[config.mk]
export PLATFORM = ihp-sg13g2
export DESIGN_NAME = rr_arbiter8
export DESIGN_NICKNAME = d
export VERILOG_FILES = /design/src/rtl/arb_pkg.sv /design/src/rtl/rr_pick8.sv /design/src/rtl/rr_arbiter8.sv
export SDC_FILE = /design/constraint.sdc
export NUM_CORES = 1
export LEC_CHECK = 0
export BUFFER_PORTS_ARGS = -buffer_cell sg13g2_buf_2
export CORE_AREA = 22 22 85 88
export CTS_CLUSTER_DIAMETER = 120
export DETAILED_ROUTE_END_ITERATION = 6
export DIE_AREA = 0 0 107 110
export PLACE_DENSITY = 0.78
export SYNTH_ARGS = -nofsm -noshare
export SYNTH_HDL_FRONTEND = slang
export SYNTH_SLANG_ARGS = --single-unit
[constraint.sdc]
create_clock -name clk -period 2.5 [get_ports clk]
set_input_delay 0.5 -clock clk [delete_from_list [all_inputs] [get_ports clk]]
set_output_delay 0.5 -clock clk [all_outputs]
set_load 0.02 [all_outputs]
[src/rtl/arb_pkg.sv]
// Shared constants, FSM state type and index-to-one-hot helper for the 8-way round-robin arbiter.
package arb_pkg;
   localparam int N_REQ = 8;
   localparam int SEL_W = 3;

   typedef enum logic {
      IDLE  = 1'b0,
      GRANT = 1'b1
   } state_t;

   function automatic logic [N_REQ-1:0] idx2onehot(input logic [SEL_W-1:0] idx);
      logic [N_REQ-1:0] v;
      v      = '0;
      v[idx] = 1'b1;
      return v;
   endfunction
endpackage

[src/rtl/rr_pick8.sv]
// Combinational round-robin pick: first set request after ptr, wrapping modulo 8.
// Rotate so ptr+1 lands at bit 0, priority-encode, then add the rotation back.
module rr_pick8
   import arb_pkg::*;
(
   input  logic [N_REQ-1:0] req,
   input  logic [SEL_W-1:0] ptr,
   output logic [SEL_W-1:0] pick,
   output logic             any_req
);
   logic [SEL_W-1:0]   w_shift;
   logic [2*N_REQ-1:0] w_dbl;
   logic [N_REQ-1:0]   w_rot;
   logic [SEL_W-1:0]   w_enc;

   assign w_shift = ptr + 3'd1;
   assign w_dbl   = {req, req};
   assign w_rot   = w_dbl[w_shift +: N_REQ];
   assign any_req = |req;

   always_comb begin
      w_enc = '0;
      for (int j = N_REQ - 1; j >= 0; j--) begin
         if (w_rot[j]) w_enc = SEL_W'(j);
      end
   end

   assign pick = w_shift + w_enc;
endmodule

[src/rtl/rr_arbiter8.sv]
// 8-way round-robin grant/hold arbiter driving an 8:1 mux select; grant appears one cycle after request in IDLE.
// Grant held until rel or owner drops req, then one idle cycle; ARB_TIMEOUT_EN adds MAX_HOLD revocation with preempt pulse.
module rr_arbiter8
   import arb_pkg::*;
#(
   parameter int MAX_HOLD = 16
) (
   input  logic             clk,
   input  logic             reset,
   input  logic [N_REQ-1:0] req,
   input  logic             rel,
   output logic [N_REQ-1:0] grant,
   output logic [SEL_W-1:0] sel,
   output logic             busy,
   output logic             preempt
);
   if (MAX_HOLD < 2 || MAX_HOLD > 255) begin : g_bad_hold
      $error("rr_arbiter8: MAX_HOLD out of range 2..255");
   end

   state_t           r_state, w_state_nxt;
   logic [N_REQ-1:0] r_grant, w_grant_nxt;
   logic [SEL_W-1:0] r_sel, w_sel_nxt;
   logic [SEL_W-1:0] r_ptr, w_ptr_nxt;
   logic             r_busy, w_busy_nxt;
   logic [SEL_W-1:0] w_pick;
   logic             w_any;
   logic             w_release;

   rr_pick8 u_pick (
      .req     (req),
      .ptr     (r_ptr),
      .pick    (w_pick),
      .any_req (w_any)
   );

   assign w_release = rel | ~req[r_ptr];

`ifdef ARB_TIMEOUT_EN
   logic [7:0] r_cnt, w_cnt_nxt;
   logic       r_preempt, w_preempt_nxt;
   logic       w_expired;

   assign w_expired = (r_cnt == 8'(MAX_HOLD - 1));
   assign preempt   = r_preempt;
`else
   assign preempt = 1'b0;
`endif

   always_comb begin
      w_state_nxt = r_state;
      w_grant_nxt = r_grant;
      w_sel_nxt   = r_sel;
      w_ptr_nxt   = r_ptr;
      w_busy_nxt  = r_busy;
`ifdef ARB_TIMEOUT_EN
      w_cnt_nxt     = 8'd0;
      w_preempt_nxt = 1'b0;
`endif
      case (r_state)
         IDLE: begin
            if (w_any) begin
               w_state_nxt = GRANT;
               w_grant_nxt = idx2onehot(w_pick);
               w_sel_nxt   = w_pick;
               w_ptr_nxt   = w_pick;
               w_busy_nxt  = 1'b1;
            end
         end
         GRANT: begin
            if (w_release) begin
               w_state_nxt = IDLE;
               w_grant_nxt = '0;
               w_busy_nxt  = 1'b0;
            end
`ifdef ARB_TIMEOUT_EN
            // ptr stays on the revoked owner so it goes to the back of the queue
            else if (w_expired) begin
               w_state_nxt   = IDLE;
               w_grant_nxt   = '0;
               w_busy_nxt    = 1'b0;
               w_preempt_nxt = 1'b1;
            end else begin
               w_cnt_nxt = r_cnt + 8'd1;
            end
`endif
         end
         default: w_state_nxt = IDLE;
      endcase
   end

   always_ff @(posedge clk) begin
      if (reset) begin
         r_state <= IDLE;
         r_grant <= '0;
         r_sel   <= '0;
         r_ptr   <= 3'd7;
         r_busy  <= 1'b0;
`ifdef ARB_TIMEOUT_EN
         r_cnt     <= 8'd0;
         r_preempt <= 1'b0;
`endif
      end else begin
         r_state <= w_state_nxt;
         r_grant <= w_grant_nxt;
         r_sel   <= w_sel_nxt;
         r_ptr   <= w_ptr_nxt;
         r_busy  <= w_busy_nxt;
`ifdef ARB_TIMEOUT_EN
         r_cnt     <= w_cnt_nxt;
         r_preempt <= w_preempt_nxt;
`endif
      end
   end

   assign grant = r_grant;
   assign sel   = r_sel;
   assign busy  = r_busy;
endmodule
Yosys cells after proc, flatten, opt, wreduce, memory -nomap -nowiden
Cells that the tools add are included.

Bits in writable memories: 0. Bits of input ports: 11. Bits in read-only memories: 0. Bits in latches: 0. Memories kept: 0. Bits in registers: 16.

Shift operators: 1. $add $sub $neg: 2. Bitwise logic cells: 3. Div/mod/pow operators: 0. Magnitude comparators: 3. Eq/ne operators: 2. Reductions and logical operators: 4. Multipliers: 0. Muxes and demuxes: 21.

Operators by type and width (number): $mux 3 (8); $mux 8 (2); $pmux 8 s2 (1); $shiftx 16x4->8 (1); $lt 3x4->1 const B (2); $reduce_or 8->1 (1); $mux 1 (6); $ne 2x1->1 const B (2); $pmux 1 s2 (2); $reduce_and 2->1 (2); $add 3x1->3 const B (1); $add 3x3->3 (1); $bmux 1 s3 (1); $demux 1 s3 (1); $ge 3x1->1 const B (1); $not 1->1 (2); $logic_and 1x1->1 (1); $or 1x1->1 (1).

Logic depth before layout (Yosys ltp)
Gate-level depths: netlist (run 1).

Depth after elaboration: 17. Depth in mapped cells: 10. Gate-level depth less buffers: 8.

Cells and area by module
From an unflattened synthesis (run 1), not the netlist that was laid out.

Cells, all modules: 174. Area total of the unflattened synthesis: 2666.8 um^2.

By module, submodules not included: rr_arbiter8 (area an instance 1656.2 um^2, instances 1, cells an instance 106); rr_pick8 (area an instance 1010.5 um^2, instances 1, cells an instance 68).

Worst setup path after synthesis (run 1)
No wires, ideal clock.

Path kind: input -> register. From: in req[2]. To: reg r_grant[6], in the netlist grant[6]. Data arrival time: 1.688 ns. Buffers on the path: 0. Library setup time: 0.128 ns. Stages: 8. Slack: 0.684 ns. Cells stage by stage: mux4_1 -> or2_1 -> a221oi_1 -> o21ai_1 -> a21oi_1 -> o21ai_1 -> mux2_2 -> o21ai_1.

Word-level cells in the longest chain between the ends: 16.

Ends and longest elaborated chain: start: declaration (RTL line rr_arbiter8.sv:10) `input logic [N_REQ-1:0] req,`; $shiftx 16x4->8 (RTL line rr_pick8.sv:18) `assign w_rot = w_dbl[w_shift +: N_REQ];`; $mux 3 (8 in series) (RTL line rr_pick8.sv:24) `if (w_rot[j]) w_enc = SEL_W'(j);`; $add 3x3->3 (RTL line rr_pick8.sv:28) `assign pick = w_shift + w_enc;`; $lt 3x4->1 (implied by the code) / $ge 3x1->1 (equally long branches) (RTL line arb_pkg.sv:14) `v[idx] = 1'b1;`; $logic_and 1x1->1 (implied by the code) (RTL line arb_pkg.sv:14); $mux 1 (implied by the code) (RTL line arb_pkg.sv:14); $demux 1 s3 (RTL line arb_pkg.sv:14); $mux 8 (RTL line rr_arbiter8.sv:62) `if (w_any) begin`; $pmux 8 s2 (RTL line rr_arbiter8.sv:60) `case (r_state)`; end signal: assignment (RTL line rr_arbiter8.sv:105) `r_grant <= w_grant_nxt;`; end: declaration (RTL line rr_arbiter8.sv:22) `logic [N_REQ-1:0] r_grant, w_grant_nxt;`.

Parallel ways exist; a longest one is shown, timed or not. The select of a mux whose other input is x is not followed. A chain may end at the register's enable or synchronous reset.

Final worst setup path (run 1)
From: reg r_ptr[0]. To: reg r_grant[4], in the netlist grant[4].

Word-level cells in the longest chain between the ends: 17.

Ends and longest elaborated chain: start: declaration (RTL line rr_arbiter8.sv:24) `logic [SEL_W-1:0] r_ptr, w_ptr_nxt;`; start signal: assignment (RTL line rr_arbiter8.sv:107) `r_ptr <= w_ptr_nxt;`; $add 3x1->3 (RTL line rr_pick8.sv:16) `assign w_shift = ptr + 3'd1;`; $shiftx 16x4->8 (RTL line rr_pick8.sv:18); $mux 3 (8 in series) (RTL line rr_pick8.sv:24); $add 3x3->3 (RTL line rr_pick8.sv:28); $lt 3x4->1 (implied by the code) / $ge 3x1->1 (equally long branches) (RTL line arb_pkg.sv:14); $logic_and 1x1->1 (implied by the code) (RTL line arb_pkg.sv:14); $mux 1 (implied by the code) (RTL line arb_pkg.sv:14); $demux 1 s3 (RTL line arb_pkg.sv:14); $mux 8 (RTL line rr_arbiter8.sv:62); $pmux 8 s2 (RTL line rr_arbiter8.sv:60).

Parallel ways exist; a longest one is shown, timed or not. The select of a mux whose other input is x is not followed.

==> qor.yml, run 1 <==
synth_top_flop_cell: "dfrbpq_1"
regToRegSetupSlack_ns: 0.46
cts_max_path_buffers: 2
die_w_um: 107
drt-pass1-iter-count: 4
yosysMostFrequentCell: "nand2_1"
place.gp.congestion: 0.468
cp.required_ns: 2.55
netlist-cell-type-count: 28
stdcell_count: 162
ios: 24
port_buffers: 22
clkLatencyLatePin_ns: 0.18
area_delta_synth_final_pct: 12.1
hp-start: "grant[6]"
tap_cells: 0
drc: 0
crit_fanout: 6
via_per_inst: 5.89
irDropWorstVdd_uv: 4270
cts_tree: "done"
multi_input_area_um2: 1130
maxCapViolCount: 0
drv_fanout: 0
status: "finished clean"
slew_headroom: 0.866
ys_top_cells_by_count: "nand2_1, dfrbpq_1, a21oi_1, o21ai_1, mux4_1"
start_util: 0.518
cpMostUsedCell: "o21ai_1"
syn_inst: 122
power_switching_mw: 0.461
max_stage_delay_ns: 0.31
period_share: 0.818
antennaDiodeCount: 0
min_to: "grant[6]"
arrival_ns: 2.09
seq_area_um2: 784
path_class: "flop to flop"
start_kind: "flop"
rsz0062_at_grt: "no"
grt_pass1_wl_mm: 5.75
row_count: 17
clockRootBuffer: "buf_2"
holdPathStages: 2
p_seq_frac: 0.387
setup_viol: 0
cp_cell_sequence: "buf_1, mux4_1, inv_1, a21oi_1, o21ai_1, a21oi_1, o21ai_1, mux2_2, o21ai_1"
power_mw: 1.30
core_area_um2: 4040
yosys_warnings: 1
yosys.area.top_type: "dfrbpq_1"
routedWlPerCell_um: 21.9
syn_avg_cell_area_um2: 17.2
p_clk_frac: 0.069
finalSetupTns_ns: 0
rr_worst_depth: 9
ys_seq_elements: 16
hp-class: "flop to flop"
die_height_um: 110
post-place-cells: 157
grt_pass1_vias: 983
grt-ovfl-total: 0
hold_violations: 0
clkSinkCount: 16
grt_max_degree: 9
final.fill_count: 228
seq_area_frac_synth: 0.374
path_clk_slew_ns: 0.04
p_per_area_nw_per_um2: 552
cts_buffers: 5
p_leak_nw: 117
max_freq_ghz: 0.489
drive_above_1_share: 0.198
r2r-end: "grant[4]"
r2r-start: "r_ptr[0]"
setup.worst_path.end_class: "flop"
swShare: 0.356
syn-cell-area_um2: 2090
drt_iter0_markers: 32
cts_setup_buffers: 0
internal-power_mw: 0.834
htree_levels: 2
netlist.area_leader.share: 0.374
antenna_found_initial: 0
dp_hpwl_mm: 2.97
worst_slew_pin_slew_ns: 0.336
synth_top_cells_by_area: "dfrbpq_1, mux4_1, nand2_1"
fin_nets: 175
clock_skew_ns: 0.00378
routed_wl_mm: 3.54
drtAntennaViolNets: 0
num_vias: 954
pwr-share-comb: 0.543
critical-path-slowest-cell: "dfrbpq_1"
track_usage: 0.0452
cts_resized: 0
cts_hold_buf: 0
dieArea_um2: 11800
period_needed_ns: 2.04
drv_slew: 0
[how the worst max path moves through the flow]
stage	start	endpoint	slack, ns
after floorplan	req[2]	grant[6]	0.68
after global placement	req[0]	grant[7]	0.49
after detailed placement	req[5]	grant[5]	0.41
after CTS	r_ptr[0]	grant[5]	0.47
after global routing	r_ptr[0]	grant[4]	0.28
final	r_ptr[0]	grant[4]	0.46
[placed cells by master (no fill, tap or decap)]
cell type  count
a21oi_1       12
a221oi_1       1
mux2_2         2
mux4_1         8
or2_2          1
buf_2         28
xnor2_1        5
tiehi         16
or2_1          3
xor2_1         3
or3_1          1
nand2b_1       7
tielo          1
nor2b_1        2
nor4_1         2
a21o_1         1
nand3_1        2
buf_1          4
nand2b_2       1
inv_1          5
a22oi_1        3
nor2_1         6
o21ai_1       12
nand2_1       18
nand3b_1       1
mux2_1         1
dfrbpq_1      16
[cell type report]
type,count,share of cell area
repair buffers,27,0.101
multi-input cells,92,0.481
inverters,5,0.0116
clock buffers,5,0.0193
tie cells,17,0.0526
flip-flops and latches,16,0.334
[state kept, by name, summed over array words and instances, names as in the netlist]
signal	cells
r_state	1
grant	8
sel	3
r_ptr	3
busy	1
[worst max-delay path: cells and delay by family (launching register included)]
kind,cells,cell delay (ns)
muxes,2,0.55
DFF,1,0.31
AOI/OAI and AO/OA,5,0.80
buffers and inverters,2,0.25
[routing by layer]
metal   wire [µm]  global-route usage  vias to the layer above
Metal1          -                   -                      510
Metal2       2100               0.121                      426
Metal5          0                   0                        -
Metal4         63                   0                        0
Metal3       1380              0.0659                       18
[per-stage QoR]
step,utilization,cell area (µm²),hold WS (ns),setup WS [ns]
2_1_floorplan,-,2200,0.301,0.684
6_report,0.581,2350,0.285,0.456
4_1_cts,0.581,2350,0.291,0.466
5_1_grt,0.581,2350,0.308,0.276
3_5_place_dp,0.570,2300,0.276,0.411
3_3_place_gp,0.570,2300,0.277,0.494
[cells by family (layout without fill, tap and decap cells)]
logic type / Yosys count / count (layout) / share of synthesized area
and+or+nand+nor: 44 / 44 / 0.179
xor gates and xnor gates: 8 / 8 / 0.0555
buffers and inverters: 12 / 37 / 0.0789
DFF: 16 / 16 / 0.374
muxes: 11 / 11 / 0.173
other: 2 / 17 / 0.00693
AOI/OAI and AO/OA: 29 / 29 / 0.133
[power by group through the flow]
stage	registers, mW	logic, mW	clock network (mW)
finish	0.501	0.704	0.0899
detailed placement	0.507	0.700	0
floorplan	0.524	0.583	0
CTS	0.502	0.703	0.0930
global route	0.507	0.774	0.102
global placement	0.505	0.678	0
Power figures use the tool's default switching activity.
==> inputs of run 2 (changes only) <==
--- a/config.mk
+++ b/config.mk
@@ -5,12 +5,13 @@
 export SDC_FILE = /design/constraint.sdc
 export NUM_CORES = 1
 export LEC_CHECK = 0
+export ABC_AREA = 1
 export BUFFER_PORTS_ARGS = -buffer_cell sg13g2_buf_2
-export CORE_AREA = 22 22 85 88
+export CORE_MARGIN = 22
+export CORE_UTILIZATION = 55
 export CTS_CLUSTER_DIAMETER = 120
 export DETAILED_ROUTE_END_ITERATION = 6
-export DIE_AREA = 0 0 107 110
-export PLACE_DENSITY = 0.78
+export PLACE_DENSITY = 0.79
 export SYNTH_ARGS = -nofsm -noshare
 export SYNTH_HDL_FRONTEND = slang
 export SYNTH_SLANG_ARGS = --single-unit
==> constraint.sdc (replaced) <==
create_clock -name clk -period 1.9 [get_ports clk]
set_input_delay 0.38 -clock clk [delete_from_list [all_inputs] [get_ports clk]]
set_output_delay 0.38 -clock clk [all_outputs]
set_load 0.02 [all_outputs]
==> run 2 against run 1 <==
  * Count of clock-buffer cells in the layout unchanged
  * Area after synthesis rose by 7.6%
  * Register-to-register slack got worse by 0.36 ns
  * Clock skew up 0.0042 ns
  * Die area fell by 0.88%
  * Critical endpoint is now grant[2]
==> qor.yml, run 2 <==
status: "finished clean"  # unchanged
num_vias: 1419  # was 954
period_share: 0.952  # was 0.818
arrival_ns: 1.87  # was 2.09 ns
clock_skew_ns: 0.00796  # was 0.00378 ns
drt-metal2-wl_mm: 2.58  # was 2.10 mm
ys_top_cells_by_count: "nand2_1, nand3_1, a21oi_1, inv_1, dfrbpq_1"  # was nand2_1, dfrbpq_1, a21oi_1, o21ai_1, mux4_1
grt-ovfl-total: 0  # unchanged
top_layer: "Metal4"  # unchanged
antennaDiodeCount: 0  # unchanged
netlist.area_leader.share: 0.348  # was 0.374
drt-pass1-iter-count: 4  # unchanged
row_count: 16  # was 17
place.gp.congestion: 0.500  # was 0.468
seq_area_um2: 787  # was 784 µm²
final_common_cell: "nand2_1"  # was buf_2
period_needed_ns: 1.81  # was 2.04 ns
core_area_um2: 3860  # was 4040 µm²
slew_headroom: 0.921  # was 0.866
ys_seq_elements: 16  # unchanged
syn_avg_cell_area_um2: 11.5  # was 17.2 µm²
ios: 24  # unchanged
final.fill_count: 191  # was 228
antenna_found_initial: 0  # unchanged
cts_tree: "done"  # unchanged
grt_pass1_vias: 1314  # was 983
dp_hpwl_mm: 3.77  # was 2.97 mm
rsz0062_at_grt: "yes"  # was no
final.setup.worst_slack_ns: 0.0917  # was 0.456 ns
drive_above_1_share: 0.271  # was 0.198
multi_input_area_um2: 1410  # was 1130 µm²
clkLatencyLatePin_ns: 0.18  # about the same
cts_max_path_buffers: 2  # unchanged
drc: 0  # unchanged
largest_register_ff_count: 8  # unchanged
synth_top_cells_by_area: "dfrbpq_1, nand2_1, nand3_1"  # was dfrbpq_1, mux4_1, nand2_1
routed_wl_mm: 4.84  # was 3.54 mm
dr_wl_metal4_um: 266  # was 63 µm
drt_iter0_markers: 64  # was 32
track_usage: 0.0561  # was 0.0452
syn_inst: 196  # was 122
route.metal3.wl_mm: 1.99  # was 1.38 mm
die_w_um: 108  # was 107 µm
finalSetupTns_ns: 0  # unchanged
clkSinkCount: 16  # unchanged
fin_nets: 279  # was 175
syn-cell-area_um2: 2250  # was 2090 µm²
yosysMostFrequentCell: "nand2_1"  # unchanged
cts_buffers: 5  # unchanged
seq_area_frac_synth: 0.348  # was 0.374
yosys_warnings: 1  # unchanged
dieArea_um2: 11700  # was 11800 µm²
hold_violations: 0  # unchanged
crit_fanout: 6  # unchanged
path_class: "flop to flop"  # unchanged
path_clk_slew_ns: 0.05  # was 0.04 ns
start_util: 0.584  # was 0.518
routedWlPerCell_um: 18.2  # was 21.9 µm
tap_cells: 0  # unchanged
drv_slew: 0  # unchanged
max_freq_ghz: 0.553  # was 0.489 GHz
drtAntennaViolNets: 0  # unchanged
dp_worst_setup_slack_ns: -0.0619  # was 0.411 ns
drv_fanout: 0  # unchanged
maxCapViolCount: 0  # unchanged
setup_viol: 0  # unchanged
clockRootBuffer: "buf_2"  # unchanged
area_delta_synth_final_pct: 30.0  # was 12.1%
via_per_inst: 5.33  # was 5.89
start_kind: "flop"  # unchanged
die_height_um: 108  # was 110 µm
grt_pass1_wl_mm: 7.51  # was 5.75 mm
htree_levels: 2  # unchanged
cp.required_ns: 1.96  # was 2.55 ns
grt_max_degree: 9  # unchanged
netlist-cell-type-count: 24  # was 28
worst_slew_pin_slew_ns: 0.197  # was 0.336 ns
port_buffers: 22  # unchanged
mostFrequentLayoutCells: "nand2_1, buf_2, buf_1"  # was buf_2, nand2_1, dfrbpq_1, tiehi
setup.worst_path.end_class: "flop"  # unchanged
hp-class: "flop to flop"  # unchanged
synth_top_flop_cell: "dfrbpq_1"  # unchanged
yosys.area.top_type: "dfrbpq_1"  # unchanged
==> run 2: changes by cell type after synthesis, moves of 3 or more <==
cell	change
nand2_1	+55
nand3_1	+20
inv_1	+12
o21ai_1	-10
mux4_1	-8
nand2_2	+6
nor2_1	+6
a21oi_1	+5
nand2b_1	-4
a22oi_1	-3
buf_8	-3
or2_1	-3
==> run 2: layout make-up <==
type / count / share of cell area
multi-input cells: 156 / 0.482
flip-flops and latches: 16 / 0.269
repair buffers: 53 / 0.154
tie cells: 17 / 0.0421
inverters: 19 / 0.0378
clock buffers: 5 / 0.0155
==> run 2: metrics by stage <==
stage	instances	utilization	cell area [µm²]	hold WS [ns]
CTS	250	0.699	2700	0.313
finish	266	0.759	2930	0.311
global placement	241	0.678	2620	0.292
detailed placement	241	0.678	2620	0.295
global route	266	0.759	2930	0.320
floorplan	211	-	2360	0.327
==> run 2: cell families after synthesis <==
| logic type | count (synthesis) | synth area share |
|---|---|---|
| AOI/OAI and AO/OA | 20 | 0.0821 |
| and+or+nand+nor | 130 | 0.467 |
| DFF | 16 | 0.348 |
| xor gates and xnor gates | 6 | 0.0386 |
| buffers and inverters | 22 | 0.0580 |
| other | 2 | 0.00644 |
==> run 2: layer usage <==
metal	vias to the layer above	global-route usage
Metal1	758	-
Metal2	606	0.148
Metal3	55	0.0840
Metal4	0	0.00121
Metal5	-	0
==> run 2: critical path, cell delays in order, from the launching register on <==
cell	delay, ns
dfrbpq_2	0.21
buf_1	0.09
xnor2_1	0.09
buf_2	0.12
buf_1	0.10
nand2_1	0.08
nand3_1	0.05
nor2b_2	0.12
nor2b_2	0.14
nand3_1	0.09
nand2_1	0.06
nand3_1	0.17
nand2_2	0.07
nand2_1	0.07
nand2_2	0.05
nand3_1	0.09
a21oi_1	0.08
==> run 2: worst paths after layout <==
check,start,end,slack (ns),cells after the start
setup / recovery,r_ptr[1],grant[2],0.09,16
hold / removal,grant[7],grant[7],0.31,2
setup reg to reg,r_ptr[1],grant[2],0.09,16
hold reg to reg,grant[7],grant[7],0.31,2
==> run 2: repair_timing <==
| action | 4_1_cts | 5_1_grt |
|---|---|---|
| hold buffers | 0 | 0 |
| endpoints found under the setup margin | 12 | 14 |
| setup buffers | 4 | 16 |
| resized for setup | 2 | 31 |
| pin swaps | 2 | 13 |
Power of run 2 is not shown: default switching activity piles up to over one toggle a cycle in this logic, so the estimate is an artifact.
==> inputs of run 3 (changes only) <==
--- a/config.mk
+++ b/config.mk
@@ -8,10 +8,10 @@
 export ABC_AREA = 1
 export BUFFER_PORTS_ARGS = -buffer_cell sg13g2_buf_2
 export CORE_MARGIN = 22
-export CORE_UTILIZATION = 55
+export CORE_UTILIZATION = 57
 export CTS_CLUSTER_DIAMETER = 120
 export DETAILED_ROUTE_END_ITERATION = 6
-export PLACE_DENSITY = 0.79
+export PLACE_DENSITY = 0.81
 export SYNTH_ARGS = -nofsm -noshare
 export SYNTH_HDL_FRONTEND = slang
 export SYNTH_SLANG_ARGS = --single-unit
==> run 3 against run 2 <==
  * Design area increased by 4.3%
  * Routed wire length increased by 8.2%
  * Sequential cell count unchanged
  * Fmax decreased by 2.4%
  * Register-to-register slack got worse by 0.04 ns
  * Via count increased by 3.0%
  * Final cell count increased by 0.38%
  * Worst hold slack got worse by 0.0050 ns
  * Non-clock buffer count increased by 1
  * Count of clock-buffer cells in the layout unchanged
  * Global-route usage increased by 0.55 points
  * Critical path type unchanged
  * Highest routed layer unchanged
==> qor.yml, run 3 (synthesized netlist as in run 2, its figures left out) <==
status: "finished clean"  # unchanged
via_per_inst: 5.48  # was 5.33
start_kind: "flop"  # unchanged
num_vias: 1462  # was 1419
die_w_um: 107  # was 108 µm
ios: 24  # unchanged
critical-path-slowest-cell: "dfrbpq_2"  # unchanged
final.fill_count: 160  # was 191
crit_end: "sel[2]"  # was grant[2]
final_common_cell: "nand2_1"  # unchanged
routed_wl_mm: 5.24  # was 4.84 mm
setup_viol: 0  # unchanged
cts_buffers: 5  # unchanged
dieArea_um2: 11400  # was 11700 µm²
track_usage: 0.0616  # was 0.0561
seq_area_um2: 787  # unchanged
hp-class: "flop to flop"  # unchanged
start_util: 0.597  # was 0.584
antenna_found_initial: 0  # unchanged
mostFrequentLayoutCells: "nand2_1, nand2_2, buf_2"  # was nand2_1, buf_2, buf_1
drt-metal2-wl_mm: 2.86  # was 2.58 mm
grt_pass1_vias: 1371  # was 1314
drt-pass1-iter-count: 4  # unchanged
grt_max_degree: 9  # unchanged
largest_register_ff_count: 8  # unchanged
setup.worst_path.end_class: "flop"  # unchanged
place.gp.congestion: 0.522  # was 0.500
max_stage_delay_ns: 0.23  # was 0.21 ns
rr_worst_depth: 19  # was 16
dr_wl_metal4_um: 283  # was 266 µm
hold_violations: 0  # unchanged
path_class: "flop to flop"  # unchanged
dp_hpwl_mm: 3.69  # was 3.77 mm
clock_skew_ns: 0.00696  # was 0.00796 ns
worst_slew_pin_slew_ns: 0.195  # was 0.197 ns
place_area_um2: 2610  # was 2620 µm²
regToRegSetupSlack_ns: 0.05  # was 0.09 ns
cts_tree: "done"  # unchanged
cp.required_ns: 1.97  # was 1.96 ns
tap_cells: 0  # unchanged
drt_iter0_markers: 97  # was 64
multi_input_area_um2: 1460  # was 1410 µm²
drtAntennaViolNets: 0  # unchanged
path_clk_slew_ns: 0.05  # about the same
area_delta_synth_final_pct: 35.7  # was 30.0%
port_buffers: 22  # unchanged
drc: 0  # unchanged
postLayoutCellArea_um2: 3060  # was 2930 µm²
holdPathStages: 2  # unchanged
r2r-end: "sel[2]"  # was grant[2]
route.metal3.wl_mm: 2.09  # was 1.99 mm
cpMostUsedCell: "nand2_2"  # was nand3_1
core_area_um2: 3770  # was 3860 µm²
cp-startpoint: "r_ptr[0]"  # was r_ptr[1]
max_freq_ghz: 0.540  # was 0.553 GHz
period_share: 0.975  # was 0.952
post-place-cells: 240  # was 241
clkSinkCount: 16  # unchanged
drv_fanout: 0  # unchanged
cts_hold_buf: 0  # unchanged
crit_fanout: 8  # was 6
drive_above_1_share: 0.330  # was 0.271
clockRootBuffer: "buf_2"  # unchanged
cts_max_path_buffers: 2  # unchanged
clkLatencyLatePin_ns: 0.19  # was 0.18 ns
arrival_ns: 1.92  # was 1.87 ns
fin_nets: 280  # was 279
drv_slew: 0  # unchanged
period_needed_ns: 1.85  # was 1.81 ns
row_count: 16  # unchanged
stdcell_count: 267  # was 266
cp_cell_sequence: "xor2_1, buf_8, nand2_2, nand3_1, nand2_1, inv_1, nand2_2, nand2_2, nand2_2, nand2_2, nand2_1, nand2_2, nand3_1, buf_2, nand3_1, nand2_2, buf_1, nand2_2, a21oi_1"  # was buf_1, xnor2_1, buf_2, buf_1, nand2_1, nand3_1, nor2b_2, nor2b_2, nand3_1, nand2_1, nand3_1, nand2_2, nand2_1, nand2_2, nand3_1, a21oi_1
r2r-start: "r_ptr[0]"  # was r_ptr[1]
grt-ovfl-total: 0  # unchanged
grt_pass1_wl_mm: 7.76  # was 7.51 mm
htree_levels: 2  # unchanged
antennaDiodeCount: 0  # unchanged
maxCapViolCount: 0  # unchanged
slew_headroom: 0.922  # was 0.921
die_height_um: 107  # was 108 µm
routedWlPerCell_um: 19.6  # was 18.2 µm
==> run 3: cell count changes in the layout (fill, tap and decap cells not counted), moves of 2 or more <==
cell     previous run  this run
buf_2              33        29
buf_8               1         5
nand2_1            58        47
nand2_2            21        32
nor2_1              7         5
nor2_2              6         8
nor2b_1             3         1
nor2b_2             3         5
==> run 3: layer usage <==
metal,share of wire,global-route usage
Metal5,0,0
Metal4,0.054,0
Metal3,0.40,0.0930
Metal2,0.55,0.163
==> run 3: metrics by stage <==
| stage | setup slack (ns) | TNS (ns) | hold slack [ns] | util |
|---|---|---|---|---|
| after floorplan | 0.241 | 0 | 0.327 | - |
| after global placement | 0.0369 | 0 | 0.288 | 0.692 |
| after detailed placement | -0.0463 | -0.140 | 0.295 | 0.692 |
| after CTS | 0.000909 | 0 | 0.311 | 0.725 |
| after global routing | -0.0998 | -0.832 | 0.323 | 0.810 |
| final | 0.0481 | 0 | 0.306 | 0.810 |
==> run 3: timing repair <==
action / 4_1_cts / 5_1_grt
pin swaps: 3 / 14
gates resized for setup: 4 / 50
endpoints found under the setup margin: 11 / 13
setup buffers: 7 / 15
==> run 3: worst min path at each step <==
stage,from,endpoint,slack [ns]
6_report,grant[1],grant[1],0.31
2_1_floorplan,r_ptr[2],r_ptr[2],0.33
4_1_cts,grant[2],grant[2],0.31
3_3_place_gp,grant[1],grant[1],0.29
5_1_grt,grant[2],grant[2],0.32
3_5_place_dp,grant[4],grant[4],0.30
==> run 3: cell type report <==
class,count,area share
multi-input cells,156,0.478
clock buffers,5,0.0148
repair buffers,54,0.172
inverters,19,0.0374
tie cells,17,0.0404
flip-flops and latches,16,0.258
==> run 3: worst max-delay path, delay by kind of cell (launching register included) <==
kind / cells / cell delay, ns
compound gates: 1 / 0.06
xor+xnor: 1 / 0.21
buf+inv: 4 / 0.43
flops: 1 / 0.23
simple gates: 13 / 0.79
Power of run 3 is left out for the same reason.
